$ cat src/rtl/state_dump_engine_if.sv
// Dump beat channel from the snapshot engine to a debug/trace sink.
// The engine drives the beat; the sink answers with out_ready.
interface state_dump_engine_if #(
  parameter int DATA_W = 32,
  parameter int MEM_AW = 10
);
  logic              out_valid;
  logic              out_ready;
  logic [DATA_W-1:0] out_data;
  logic [MEM_AW:0]   out_tag;
  logic              out_last;

  modport master (
    output out_valid,
    output out_data,
    output out_tag,
    output out_last,
    input  out_ready
  );

  modport slave (
    input  out_valid,
    input  out_data,
    input  out_tag,
    input  out_last,
    output out_ready
  );
endinterface

$ cat src/rtl/state_dump_engine.sv
// Halts the core and streams the GPRs and/or a data-memory window out
// over a valid/ready channel, registers first, then memory.
module state_dump_engine #(
  parameter int DATA_W   = 32,
  parameter int NUM_REGS = 32,
  parameter int REG_AW   = 5,
  parameter int MEM_AW   = 10
) (
  input  logic                clk,
  input  logic                rst,
  input  logic                start,
  input  logic [1:0]          mode,
  input  logic [MEM_AW-1:0]   mem_base,
  input  logic [MEM_AW:0]     mem_count,
  output logic                halt_req,
  input  logic                halt_ack,
  output logic [REG_AW-1:0]   reg_raddr,
  input  logic [DATA_W-1:0]   reg_rdata,
  output logic                mem_re,
  output logic [MEM_AW-1:0]   mem_raddr,
  input  logic [DATA_W-1:0]   mem_rdata,
  state_dump_engine_if.master dump,
  output logic                busy,
  output logic                done
);

  localparam logic [2:0] S_IDLE      = 3'd0;
  localparam logic [2:0] S_HALT      = 3'd1;
  localparam logic [2:0] S_REG_RD    = 3'd2;
  localparam logic [2:0] S_MEM_ISSUE = 3'd3;
  localparam logic [2:0] S_MEM_CAP   = 3'd4;
  localparam logic [2:0] S_EMIT      = 3'd5;
  localparam logic [2:0] S_FINISH    = 3'd6;

  localparam logic [REG_AW-1:0] REG_ONE  = REG_AW'(1);
  localparam logic [REG_AW-1:0] REG_LAST = REG_AW'(NUM_REGS - 1);
  localparam logic [MEM_AW:0]   CNT_ONE  = (MEM_AW+1)'(1);
  localparam logic [MEM_AW:0]   CNT_MAX  = {1'b1, {MEM_AW{1'b0}}};

  logic [2:0]        state;
  logic [1:0]        mode_q;
  logic [MEM_AW-1:0] base_q;
  logic [MEM_AW:0]   cnt_q;
  logic [MEM_AW:0]   mem_i;
  logic              valid_q;
  logic              last_q;
  logic [DATA_W-1:0] data_q;
  logic [MEM_AW:0]   tag_q;

  logic              regs_on;
  logic              mem_on;
  logic              last_reg;
  logic [MEM_AW-1:0] mem_addr_nxt;

  assign regs_on      = mode_q[0];
  assign mem_on       = mode_q[1] && (cnt_q != '0);
  assign last_reg     = (reg_raddr == REG_LAST);
  // mem_i never exceeds the clamped count, so its low bits wrap the address
  assign mem_addr_nxt = base_q + mem_i[MEM_AW-1:0];

  assign dump.out_valid = valid_q;
  assign dump.out_data  = data_q;
  assign dump.out_tag   = tag_q;
  assign dump.out_last  = last_q;

  always_ff @(posedge clk or posedge rst) begin
    if (rst) begin
      state     <= S_IDLE;
      mode_q    <= '0;
      base_q    <= '0;
      cnt_q     <= '0;
      mem_i     <= '0;
      valid_q   <= 1'b0;
      last_q    <= 1'b0;
      data_q    <= '0;
      tag_q     <= '0;
      halt_req  <= 1'b0;
      busy      <= 1'b0;
      done      <= 1'b0;
      reg_raddr <= '0;
      mem_re    <= 1'b0;
      mem_raddr <= '0;
    end else begin
      done   <= 1'b0;
      mem_re <= 1'b0;
      case (state)
        S_IDLE: begin
          if (start) begin
            mode_q    <= mode;
            base_q    <= mem_base;
            cnt_q     <= mem_count[MEM_AW] ? CNT_MAX : mem_count;
            mem_i     <= '0;
            reg_raddr <= '0;
            halt_req  <= 1'b1;
            busy      <= 1'b1;
            state     <= S_HALT;
          end
        end
        S_HALT: begin
          if (halt_ack) begin
            if (regs_on) begin
              state <= S_REG_RD;
            end else if (mem_on) begin
              mem_re    <= 1'b1;
              mem_raddr <= mem_addr_nxt;
              state     <= S_MEM_ISSUE;
            end else begin
              state <= S_FINISH;
            end
          end
        end
        S_REG_RD: begin
          data_q  <= reg_rdata;
          tag_q   <= {{(MEM_AW+1-REG_AW){1'b0}}, reg_raddr};
          last_q  <= last_reg && !mem_on;
          valid_q <= 1'b1;
          state   <= S_EMIT;
        end
        S_MEM_ISSUE: begin
          state <= S_MEM_CAP;
        end
        S_MEM_CAP: begin
          data_q  <= mem_rdata;
          tag_q   <= {1'b1, mem_raddr};
          last_q  <= ((mem_i + CNT_ONE) == cnt_q);
          mem_i   <= mem_i + CNT_ONE;
          valid_q <= 1'b1;
          state   <= S_EMIT;
        end
        S_EMIT: begin
          if (dump.out_ready) begin
            valid_q <= 1'b0;
            // last_q already folds in whether a memory section follows the registers
            if (last_q) begin
              state <= S_FINISH;
            end else if (!tag_q[MEM_AW] && !last_reg) begin
              reg_raddr <= reg_raddr + REG_ONE;
              state     <= S_REG_RD;
            end else begin
              mem_re    <= 1'b1;
              mem_raddr <= mem_addr_nxt;
              state     <= S_MEM_ISSUE;
            end
          end
        end
        S_FINISH: begin
          done     <= 1'b1;
          halt_req <= 1'b0;
          busy     <= 1'b0;
          state    <= S_IDLE;
        end
        default: state <= S_IDLE;
      endcase
    end
  end

endmodule
$ cat src/flat_wrapper.sv
// flat-port wrapper written by rule: the top's interface ports become plain ports
module state_dump_engine_flat 
#(
  parameter int DATA_W   = 32,
  parameter int NUM_REGS = 32,
  parameter int REG_AW   = 5,
  parameter int MEM_AW   = 10
)
  (clk, rst, start, mode, mem_base, mem_count, halt_req, halt_ack, reg_raddr, reg_rdata, mem_re, mem_raddr, mem_rdata, busy, done, dump_out_valid, dump_out_data, dump_out_tag, dump_out_last, dump_out_ready);
  state_dump_engine_if #(.DATA_W(DATA_W), .MEM_AW(MEM_AW)) dump_i ();
  input  logic clk;
  input  logic rst;
  input  logic start;
  input  logic [1:0] mode;
  input  logic [MEM_AW-1:0] mem_base;
  input  logic [MEM_AW:0] mem_count;
  output logic halt_req;
  input  logic halt_ack;
  output logic [REG_AW-1:0] reg_raddr;
  input  logic [DATA_W-1:0] reg_rdata;
  output logic mem_re;
  output logic [MEM_AW-1:0] mem_raddr;
  input  logic [DATA_W-1:0] mem_rdata;
  output logic busy;
  output logic done;
  output wire logic [$bits(dump_i.out_valid)-1:0] dump_out_valid;
  output wire logic [$bits(dump_i.out_data)-1:0] dump_out_data;
  output wire logic [$bits(dump_i.out_tag)-1:0] dump_out_tag;
  output wire logic [$bits(dump_i.out_last)-1:0] dump_out_last;
  input wire logic [$bits(dump_i.out_ready)-1:0] dump_out_ready;
  assign dump_out_valid = dump_i.out_valid;
  assign dump_out_data = dump_i.out_data;
  assign dump_out_tag = dump_i.out_tag;
  assign dump_out_last = dump_i.out_last;
  assign dump_i.out_ready = dump_out_ready;
  state_dump_engine #(.DATA_W(DATA_W), .NUM_REGS(NUM_REGS), .REG_AW(REG_AW), .MEM_AW(MEM_AW)) u_core (.clk(clk), .rst(rst), .start(start), .mode(mode), .mem_base(mem_base), .mem_count(mem_count), .halt_req(halt_req), .halt_ack(halt_ack), .reg_raddr(reg_raddr), .reg_rdata(reg_rdata), .mem_re(mem_re), .mem_raddr(mem_raddr), .mem_rdata(mem_rdata), .dump(dump_i), .busy(busy), .done(done));
endmodule
$ cat config.mk
export PLATFORM = ihp-sg13g2
export DESIGN_NAME = state_dump_engine_flat
export DESIGN_NICKNAME = d
export VERILOG_FILES = /design/src/rtl/state_dump_engine_if.sv /design/src/rtl/state_dump_engine.sv /design/src/flat_wrapper.sv
export SDC_FILE = /design/constraint.sdc
export NUM_CORES = 1
export LEC_CHECK = 0
export BUFFER_PORTS_ARGS = -buffer_cell sg13g2_buf_2
export CORE_ASPECT_RATIO = 0.9
export CORE_MARGIN = 20
export CORE_UTILIZATION = 58
export CTS_CLUSTER_SIZE = 5
export DETAILED_ROUTE_END_ITERATION = 10
export PLACE_DENSITY = 0.95
export SETUP_SLACK_MARGIN = 0.2
export SLEW_MARGIN = 15
export SYNTH_ARGS = -nofsm -noshare
export SYNTH_HDL_FRONTEND = slang
export SYNTH_SLANG_ARGS = --single-unit
$ cat constraint.sdc
create_clock -name clk -period 6.3 [get_ports clk]
set_input_delay 0.945 -clock clk [delete_from_list [all_inputs] [get_ports clk]]
set_output_delay 0.945 -clock clk [all_outputs]
set_load 0.1 [all_outputs]
# Word-level counts from Yosys, hierarchy flattened
# Index checks and enable logic that the tools add are counted.
# Widths: inputs -> output; s select.
dict set report totals {
  reg_bits 100
  input_bits 92
  wordCells 93
}
dict set report op_classes {
  addsub 3
  n_eq_ne 16
  mux 38
  reduce_logical 22
}
# cell n
set op_table {}
lappend op_table {{$pmux 32 s2} 1}
lappend op_table {{$mux 10} 6}
lappend op_table {{$pmux 11 s2} 2}
lappend op_table {{$mux 11} 2}
lappend op_table {{$mux 5} 4}
lappend op_table {{$pmux 10 s2} 1}
lappend op_table {{$mux 3} 6}
lappend op_table {{$pmux 3 s5} 1}
lappend op_table {{$ne 2x2->1 const B} 6}
lappend op_table {{$reduce_bool 2->1} 6}
lappend op_table {{$add 11x1->11 const B} 1}
lappend op_table {{$eq 11x11->1} 1}
lappend op_table {{$reduce_bool 11->1} 1}
lappend op_table {{$add 10x10->10} 1}
lappend op_table {{$mux 1} 10}
lappend op_table {{$pmux 5 s2} 1}
lappend op_table {{$eq 3x3->1 const B} 3}
lappend op_table {{$pmux 1 s2} 4}
lappend op_table {{$reduce_and 2->1} 4}
lappend op_table {{$reduce_and 7->1} 1}
lappend op_table {{$eq 3x2->1 const B} 2}
lappend op_table {{$add 5x1->5 const B} 1}
lappend op_table {{$eq 5x5->1 const B} 1}
lappend op_table {{$reduce_and 5->1} 1}
lappend op_table {{7 further kinds} 12}

# Depth between registers and ports, before layout
# Gate-level depths: netlist (run 1).
dict set report depth {
  depth_word 7
  ltp_mapped 11
  mapped_depth_nobuf 7
}

# Worst setup path after synthesis (run 1)
# No wires, ideal clock.
dict set report synth_timing {
  path_type {reg2out}
  from {register u_core.halt_req}
  to {output port halt_req}
  t_arrival_ns 0.870
  required_ns 5.355
  path_slack_ns 4.485
  stages_incl_launch_ff 2
  path_buffers 1
  path_cell_list {dfrbpq_1 buf_1}
}
# item line_no
set synth_lines {}
lappend synth_lines {{from (decl)} state_dump_engine.sv:15} ;# output logic halt_req,
lappend synth_lines {{from (signal assigned)} state_dump_engine.sv:77} ;# halt_req <= 1'b0;
lappend synth_lines {{from (signal assigned)} state_dump_engine.sv:94} ;# halt_req <= 1'b1;
lappend synth_lines {{from (signal assigned)} state_dump_engine.sv:148} ;# halt_req <= 1'b0;
lappend synth_lines {{to (decl)} flat_wrapper.sv:17} ;# output logic halt_req;
# No word-level cell between the ends.

# Worst setup path after layout (run 1)
dict set report layout_timing {
  from {register u_core.reg_raddr[0]}
  to {output port reg_raddr[0]}
}
# item line_no
set layout_lines {}
lappend layout_lines {{from (decl)} state_dump_engine.sv:17} ;# output logic [REG_AW-1:0] reg_raddr,
lappend layout_lines {{from (signal assigned)} state_dump_engine.sv:137} ;# reg_raddr <= reg_raddr + REG_ONE;
lappend layout_lines {{to (decl)} flat_wrapper.sv:19} ;# output logic [REG_AW-1:0] reg_raddr;
# No word-level cell between the ends.

==> results of run 1 <==
cells in the final DEF, fill, tap and decap left out:
master,n
buf_2,155
dfrbpq_1,100
a21oi_1,89
nor2_1,60
buf_1,58
and2_1,45
o21ai_1,41
nand2_1,38
inv_1,27
mux2_1,24
xnor2_1,21
nand2b_1,16
buf_8,16
xor2_1,12
a21o_1,11
a22oi_1,11
nor3_1,9
nand3_1,8
and4_1,6
nand4_1,6
nand3b_1,4
or2_1,3
a221oi_1,3
nor2b_1,2
nor4_1,2
and3_1,1
nor4_2,1
or3_1,1
or4_1,1
buf_4,1
final cells by class:
class,instances,area [um^2],area share (%)
sequential,100,4899,42.93
multi-input combinational,415,4148,36.34
clock inverter,12,65.32,0.5723
inverter,15,81.65,0.7154
timing repair buffer,213,1827,16.01
clock buffer,17,391.9,3.434
report_power, final:
part           internal, mW  total (mW)  switching (mW)
registers              1.23        1.36           0.130
clock network         0.197       0.347           0.149
logic                 0.375        1.36           0.986
total                  1.80        3.06            1.27
per-layer routing:
metal	part of all wire (%)	up-vias
Metal5	0	-
Metal4	2.5	0
Metal2	56	2079
Metal3	42	109
Metal1	-	2415
kinds of logic after synthesis:
kind of cell,share of synthesized area [%]
AND/OR/NAND/NOR,18.11
flip-flops,50.66
XOR/XNOR,4.953
buffers and inverters,6.454
AO/OA/AOI/OAI,15.32
multiplexers,4.503
metrics by stage:
stage / cell area [um^2] / hold slack, ps / setup WS [ps] / cells
5_1_grt: 11410 / 313.3 / 4426 / 772
4_1_cts: 11410 / 304.7 / 4463 / 772
3_3_place_gp: 10960 / 288.6 / 4237 / 743
6_report: 11410 / 305.4 / 4471 / 772
3_5_place_dp: 10960 / 292.9 / 4154 / 743
2_1_floorplan: 9671 / 280.5 / 3425 / 579
state kept, by name (all words and copies together), names as in the netlist:
register	count
u_core.base_q	10
u_core.cnt_q	11
u_core.done	1
u_core.dump.out_data	32
u_core.dump.out_last	1
u_core.dump.out_tag	11
u_core.dump.out_valid	1
u_core.halt_req	1
u_core.mem_i	11
u_core.mem_raddr	10
u_core.mem_re	1
u_core.mode_q	2
u_core.reg_raddr	5
u_core.state	3
worst min path at each step:
stage / end / slack, ps / cells past startpoint
global placement: u_core.dump.out_tag[5] / 290 / 2
floorplan: u_core.cnt_q[0] / 280 / 2
global route: u_core.dump.out_tag[5] / 310 / 2
CTS: u_core.dump.out_tag[6] / 300 / 2
finish: u_core.dump.out_tag[6] / 310 / 2
detailed placement: u_core.dump.out_tag[6] / 290 / 2
==> flow_summary_export.csv, run 1 <==
group,metric,value,unit
detailed_routing,metal4_length,498,um
detailed_routing,wire_per_inst,25.78,um
floorplan,tapCellCount,0,
global_routing,grt_use_metal3,13.97,%
synthesis,synth.yosys.seq_area_share,50.66,%
global_routing,grt_max_degree,17,
finish,finish.utilization,71.70,%
cts,hold_buffers,0,
critical_path,critPathTopFamily,"flip-flops",
critical_path,reg2reg_slack,4570,ps
timing,drv_slew,0,
floorplan,dieWidth,176.1,um
synthesis,synth_cells,579,
cts,cts_buffer_depth,2,
global_routing,grt_pass1_vias,4562,
critical_path,critPathKind,"reg -> out",
critical_path,r2r-end,"u_core.dump.out_last",
cts,postCtsSetupRepairBufs,0,
hold_path,min_from,"u_core.dump.out_tag[6]",
timing,drv_fanout,1,
floorplan,core_area,15920,um^2
critical_path,path_buf_inv,1,
critical_path,cp.depth,1,
cts,clock_latency,340,ps
finish,nNetsFinal,854,
cts,numCtsBuffers,17,
timing,hold_viol,0,
job,cap_violations,0,
detailed_routing,vias,4603,
power,power.total,3.065,mW
timing,max_freq,546.8,MHz
critical_path,worstPathCellList,"buf_2",
synthesis,synth_area_leaders,"dfrbpq_1, a21oi_1, nor2_1, mux2_1, and2_1",
synthesis,synthTopCellsByCount,"dfrbpq_1, a21oi_1, nor2_1",
global_routing,busiest_layer,"Metal2",
detailed_routing,drtPass1Iterations,4,
cts,htree_levels,4,
synthesis,synthFlopType,"dfrbpq_1",
critical_path,cp-start-kind,"register",
detailed_routing,wl_metal2,11.05,mm
floorplan,start_util,60.75,%
cts,clock-sinks,100,
synthesis,yosysMostFrequentCell,"dfrbpq_1",
floorplan,rows,31,
finish,n_fill_cell,731,
timing,slew_headroom,83.62,%
critical_path,crit_slowest_cell,"dfrbpq_1",
detailed_routing,drtIter0Drc,261,
timing,worst_pin_slew,410.7,ps
critical_path,cp_max_fo,7,
power,power.leakage,356.6,nW
timing,rsz0062_at_grt,"no",
detailed_routing,wl_metal3,8.356,mm
place,io_buffers,155,
cts,cts_tree,"built",
timing,setup_tns,0,ps
place,dp_hpwl,16.67,mm
global_routing,grt_pass1_wl,30.47,mm
synthesis,yosysTopAreaCellShare,50.66,%
finish,final_layout_size_suffix_gt1_share,22.41,%
hold_path,hold_class,"reg -> reg",
timing,fin_crit_sh,29.03,%
place,gp_congestion,0.5494,
critical_path,worst-endpoint-arrival,880,ps
synthesis,ys_ff_latch,100,
critical_path,rr_worst_depth,8,
floorplan,top_level_ports,156,
floorplan,die_area,28620,um^2
global_routing,antenna_found_initial,0,
timing,period_needed,1829,ps
synthesis,netlist_area,9671,um^2
synthesis,synth.net_count,671,
power,powerDensity,268.5,nW/um^2
critical_path,r2r-start,"u_core.mem_i[0]",
global_routing,metal2_usage,24.16,%
cts,ctsRootBufferMaster,"buf_4",
global_routing,overflow,0,
detailed_routing,drcViolationCount,0,
floorplan,die_height,162.5,um
detailed_routing,drt_wl_total,19.91,mm
critical_path,crit_path_end_kind,"output port",
global_routing,metal4_usage,0,%
critical_path,endpoint,"reg_raddr[0]",
status,violations,"max-fanout violations",
critical_path,required,5350,ps
cts,cts_resized,0,
finish,area_growth,18.01,%
power,peakVddDrop,2.233,mV
critical_path,crit_start,"u_core.reg_raddr[0]",
global_routing,track_usage,9.221,%
detailed_routing,via_per_inst,5.962,
status,status,"finished with violations",
timing,setup_viol,0,
cts,clk_pin_slew_worst_paths,40,ps
timing,finClkSkew,3.412,ps
synthesis,yosys_warnings,1,
critical_path,crit_path_max_incr_delay,280,ps
detailed_routing,ant_nets,0,
synthesis,synth.avg_cell_area,16.70,um^2
finish,diodes,0,
synthesis,synth_top_cell_by_area,"dfrbpq_1",
synthesis,synth_cell_types,31,
No activity file was read; power rests on OpenSTA's default activity.
==> inputs of run 2 (changes only) <==
- CORE_UTILIZATION: 58 -> 54
- PLACE_DENSITY: 0.95 -> 0.93
- clock period: 6.3 -> 1.7 ns (I/O delays scaled with it)
==> flow_summary_export.csv, run 2 (synthesis gave the netlist of run 1 again) <==
group,metric,value,unit
status,status,"finished with violations",
status,violations,"max-fanout violations",
detailed_routing,drcViolationCount,0,
critical_path,r2r-end,"u_core.mem_raddr[9]",
cts,ctsRootBufferMaster,"buf_8",
critical_path,critPathKind,"reg -> reg",
finish,final_common_cell,"buf_2",
detailed_routing,drt_wl_total,21.37,mm
cts,clock_latency,290,ps
floorplan,die_area,30230,um^2
timing,drv_slew,0,
detailed_routing,via_per_inst,6.049,
global_routing,grt_pass1_wl,32.25,mm
detailed_routing,drtPass1Iterations,4,
place,dp_hpwl,17.27,mm
finish,diodes,0,
critical_path,worstPathCellList,"a22oi_1 > o21ai_1 > buf_1 > a21o_1 > nand4_1 > buf_4 > a221oi_1 > xnor2_1 > mux2_1",
hold_path,min_from,"mem_count[8]",
finish,area_growth,23.43,%
floorplan,die_height,167.0,um
floorplan,rows,32,
cts,htree_levels,4,
hold_path,hold_depth,3,
critical_path,worst-endpoint-arrival,1620,ps
critical_path,reg2reg_slack,250,ps
global_routing,grt_pass1_vias,4738,
finish,fin_cells,789,
timing,setup_viol,0,
cts,cts_buffer_depth,2,
detailed_routing,ant_nets,0,
critical_path,rr_worst_depth,9,
critical_path,crit_path_max_incr_delay,210,ps
finish,finish.utilization,70.17,%
place,dp.cells,753,
power,powerDensity,1034,nW/um^2
floorplan,tapCellCount,0,
floorplan,dieWidth,181.1,um
global_routing,overflow,0,
cts,clock-sinks,100,
critical_path,cp_max_fo,5,
timing,setup_tns,0,ps
place,io_buffers,155,
detailed_routing,wire_per_inst,27.08,um
hold_path,hold_class,"in -> reg",
critical_path,crit_slowest_cell,"dfrbpq_2",
job,cap_violations,0,
timing,rsz0062_at_grt,"no",
finish,final_layout_size_suffix_gt1_share,24.59,%
critical_path,required,1870,ps
floorplan,top_level_ports,156,
power,power.leakage,411.2,nW
critical_path,crit_path_end_kind,"register",
critical_path,r2r-start,"u_core.mem_i[1]",
timing,fin_crit_sh,85.37,%
global_routing,antenna_found_initial,0,
detailed_routing,drtIter0Drc,267,
critical_path,cp-start-kind,"register",
timing,drv_fanout,1,
cts,numCtsBuffers,17,
timing,finClkSkew,5.371,ps
power,peakVddDrop,12.12,mV
finish,nNetsFinal,868,
place,placed_area,11040,um^2
finish,most-common-layout-cells,"buf_2, dfrbpq_1, a21oi_1, buf_1, nor2_1",
timing,period_needed,1451,ps
floorplan,core_area,17010,um^2
cts,clk_pin_slew_worst_paths,30,ps
place,gp_congestion,0.5569,
cts,cts_tree,"built",
finish,stdcell_area,11940,um^2
global_routing,grt_max_degree,17,
floorplan,start_util,56.85,%
finish,largest_reg_flops,32,
detailed_routing,vias,4773,
hold_path,min_to,"u_core.cnt_q[8]",
timing,hold_viol,0,
global_routing,track_usage,9.233,%
timing,slew_headroom,86.60,%
timing,worst_pin_slew,335.9,ps
timing,max_freq,689.1,MHz
==> run 2: layer usage <==
layer | vias up | global-route usage (%) | wire length, um
Metal3 | 172 | 13.60 | 8698
Metal5 | - | 0 | 60
Metal4 | 8 | 0.2073 | 1065
Metal2 | 2141 | 24.42 | 11540
Metal1 | 2452 | - | -
==> run 2: cell type report <==
type                    count  area (um^2)
repair buffers            227         1947
multi-input cells         415         4153
fillers                   758         5075
inverters                  15        83.46
flip-flops and latches    100         4917
clock buffers              20        771.1
clock inverters            12        65.32
==> run 2: per-stage QoR <==
stage          hold slack [ps]  total power, mW  setup WS (ps)
6_report                 134.9            12.35          248.7
3_5_place_dp             290.4            10.15          200.4
2_1_floorplan            280.5            9.016          227.0
4_1_cts                  123.6            12.35          200.4
5_1_grt                  126.7            12.88          164.1
3_3_place_gp             288.2            9.962          293.7
==> run 2: how the worst max path moves through the flow <==
| stage | startpoint | end | slack [ps] | cells past startpoint |
|---|---|---|---|---|
| finish | u_core.mem_i[1] | u_core.mem_raddr[9] | 250 | 9 |
| global route | u_core.mem_i[1] | u_core.mem_raddr[9] | 160 | 9 |
| CTS | u_core.mem_i[1] | u_core.mem_raddr[9] | 200 | 8 |
| detailed placement | u_core.mem_i[2] | u_core.dump.out_last | 200 | 7 |
| global placement | u_core.mem_i[2] | u_core.dump.out_last | 290 | 7 |
| floorplan | u_core.mem_i[2] | u_core.dump.out_last | 230 | 11 |
==> run 2: timing repair <==
action,4_1_cts,5_1_grt
setup buffers,0,4
resized for setup,0,13
setup endpoints to repair,0,7
hold buffers,0,0
==> run 2: report_power, final <==
group	internal (mW)	switching (mW)
registers	4.56	0.490
clock network	1.45	0.724
logic	1.42	3.70
==> run 2: worst max-delay path: cells and delay by family (launching register included) <==
| family | cells | cell delay [ps] |
|---|---|---|
| xor+xnor | 1 | 140 |
| simple gates | 1 | 120 |
| mux | 1 | 110 |
| flops | 1 | 210 |
| compound gates | 4 | 530 |
| buf+inv | 2 | 230 |
==> inputs of run 3 (changes only) <==
- PLACE_DENSITY: 0.93 -> unset
- PLACE_DENSITY_LB_ADDON: unset -> 0.08
==> flow_summary_export.csv, run 3 (synthesis gave the netlist of run 1 again) <==
group,metric,value,unit
floorplan,top_level_ports,156,
detailed_routing,drcViolationCount,0,
finish,most-common-layout-cells,"buf_2, dfrbpq_1, a21oi_1, buf_1, nor2_1",
cts,clk_pin_slew_worst_paths,30,ps
power,power.share.combinational,41.4,%
cts,clock-sinks,100,
power,p_int,7.427,mW
power,p_sw,4.861,mW
global_routing,track_usage,8.888,%
critical_path,r2r-end,"u_core.mem_raddr[9]",
global_routing,overflow,0,
finish,diodes,0,
status,status,"finished with violations",
timing,setup_tns,0,ps
timing,worst_pin_slew,366.2,ps
critical_path,worst-endpoint-arrival,1610,ps
power,peakVddDrop,18.16,mV
cts,clock_latency,300,ps
floorplan,dieWidth,181.1,um
finish,stdcell_area,11930,um^2
hold_path,min_to,"u_core.base_q[6]",
hold_path,hold_class,"in -> reg",
timing,period_needed,1433,ps
cts,cts_buffer_depth,2,
cts,cts_tree,"built",
critical_path,rr_worst_depth,8,
power,p_clk_share,17.6,%
power,powerDensity,1030,nW/um^2
power,power_frac_seq,41.0,%
timing,setup_viol,0,
cts,numCtsBuffers,17,
place,io_buffers,155,
finish,nNetsFinal,869,
critical_path,required,1880,ps
place,placed_area,11050,um^2
timing,fin_crit_sh,84.29,%
hold_path,hold_depth,3,
floorplan,tapCellCount,0,
cts,ctsRootBufferMaster,"buf_8",
cts,htree_levels,4,
finish,area_growth,23.38,%
critical_path,crit_path_end_kind,"register",
detailed_routing,ant_nets,0,
critical_path,critPathKind,"reg -> reg",
critical_path,reg2reg_slack,270,ps
place,dp_hpwl,16.31,mm
critical_path,crit_start,"u_core.mem_i[1]",
critical_path,r2r-start,"u_core.mem_i[1]",
detailed_routing,drtIter0Drc,248,
timing,finClkSkew,10.37,ps
detailed_routing,via_per_inst,5.806,
detailed_routing,drt_wl_total,20.16,mm
global_routing,grt_max_degree,17,
timing,rsz0062_at_grt,"no",
global_routing,antenna_found_initial,0,
detailed_routing,drtPass1Iterations,4,
place,gp_congestion,0.5775,
cts,hold_buffers,0,
timing,drv_slew,0,
finish,final_common_cell,"buf_2",
timing,slew_headroom,85.40,%
timing,hold_viol,0,
power,p_sw_share,39.56,%
job,cap_violations,0,
critical_path,cp-start-kind,"register",
timing,setup_ws,267.0,ps
status,violations,"max-fanout violations",
floorplan,die_area,30230,um^2
power,power.leakage,402.5,nW
finish,final_layout_size_suffix_gt1_share,23.80,%
detailed_routing,wire_per_inst,25.52,um
timing,drv_fanout,1,
floorplan,core_area,17010,um^2
finish,largest_reg_flops,32,
floorplan,rows,32,
critical_path,cp_max_fo,5,
global_routing,grt_pass1_wl,31.31,mm
global_routing,grt_pass1_vias,4708,
detailed_routing,vias,4587,
hold_path,min_from,"mem_base[6]",
place,preCtsSetupSlack,250.0,ps
timing,max_freq,697.8,MHz
floorplan,start_util,56.85,%
floorplan,die_height,167.0,um
[run 3: through the flow]
step	hold slack, ps	util, %	total power [mW]	instances
detailed placement	290.4	64.96	10.12	753
finish	119.4	70.14	12.29	790
global placement	287.5	64.96	10.01	753
global route	98.56	70.14	12.80	790
floorplan	280.5	-	9.016	579
CTS	101.1	69.88	12.32	785
[run 3: how the worst max path moves through the flow]
| stage | endpoint | slack, ps |
|---|---|---|
| 6_report | u_core.mem_raddr[9] | 270 |
| 5_1_grt | u_core.mem_raddr[8] | 200 |
| 4_1_cts | u_core.dump.out_last | 230 |
| 3_5_place_dp | u_core.dump.out_last | 250 |
| 3_3_place_gp | u_core.dump.out_last | 280 |
| 2_1_floorplan | u_core.dump.out_last | 230 |
[run 3: what timing repair did]
item	4_1_cts	5_1_grt
gates resized for setup	0	4
setup buffers	0	5
endpoints found under the setup margin	0	4
[run 3: worst max-delay path, cell delays in order, from the launching register on]
cell	delay (ps)
dfrbpq_1	240
a22oi_1	120
o21ai_1	170
buf_2	140
nand4_1	130
and4_1	150
a221oi_1	150
xnor2_1	130
mux2_1	110
[run 3: final cells by class]
| class | count | area, um^2 |
|---|---|---|
| Clock inverter | 12 | 65.32 |
| Clock buffer | 20 | 771.1 |
| Multi-Input combinational cell | 415 | 4150 |
| Inverter | 15 | 83.46 |
| Sequential cell | 100 | 4908 |
| Fill cell | 792 | 5080 |
| Timing Repair Buffer | 228 | 1954 |
[run 3: power by group through the flow]
stage	logic (mW)	registers [mW]	clock network (mW)
after global routing	5.40	5.12	2.28
after detailed placement	5.07	5.06	0
after global placement	4.98	5.03	0
after CTS	5.09	5.04	2.19
after floorplan	1.99	7.02	0
final	5.09	5.04	2.17
[run 3: per-layer routing]
layer   track usage (%)  vias up  wire (um)
Metal3            14.61       89       9269
Metal2            21.66     2039      10500
Metal1                -     2457          -
Metal5                0        -          7
Metal4          0.05922        2        389
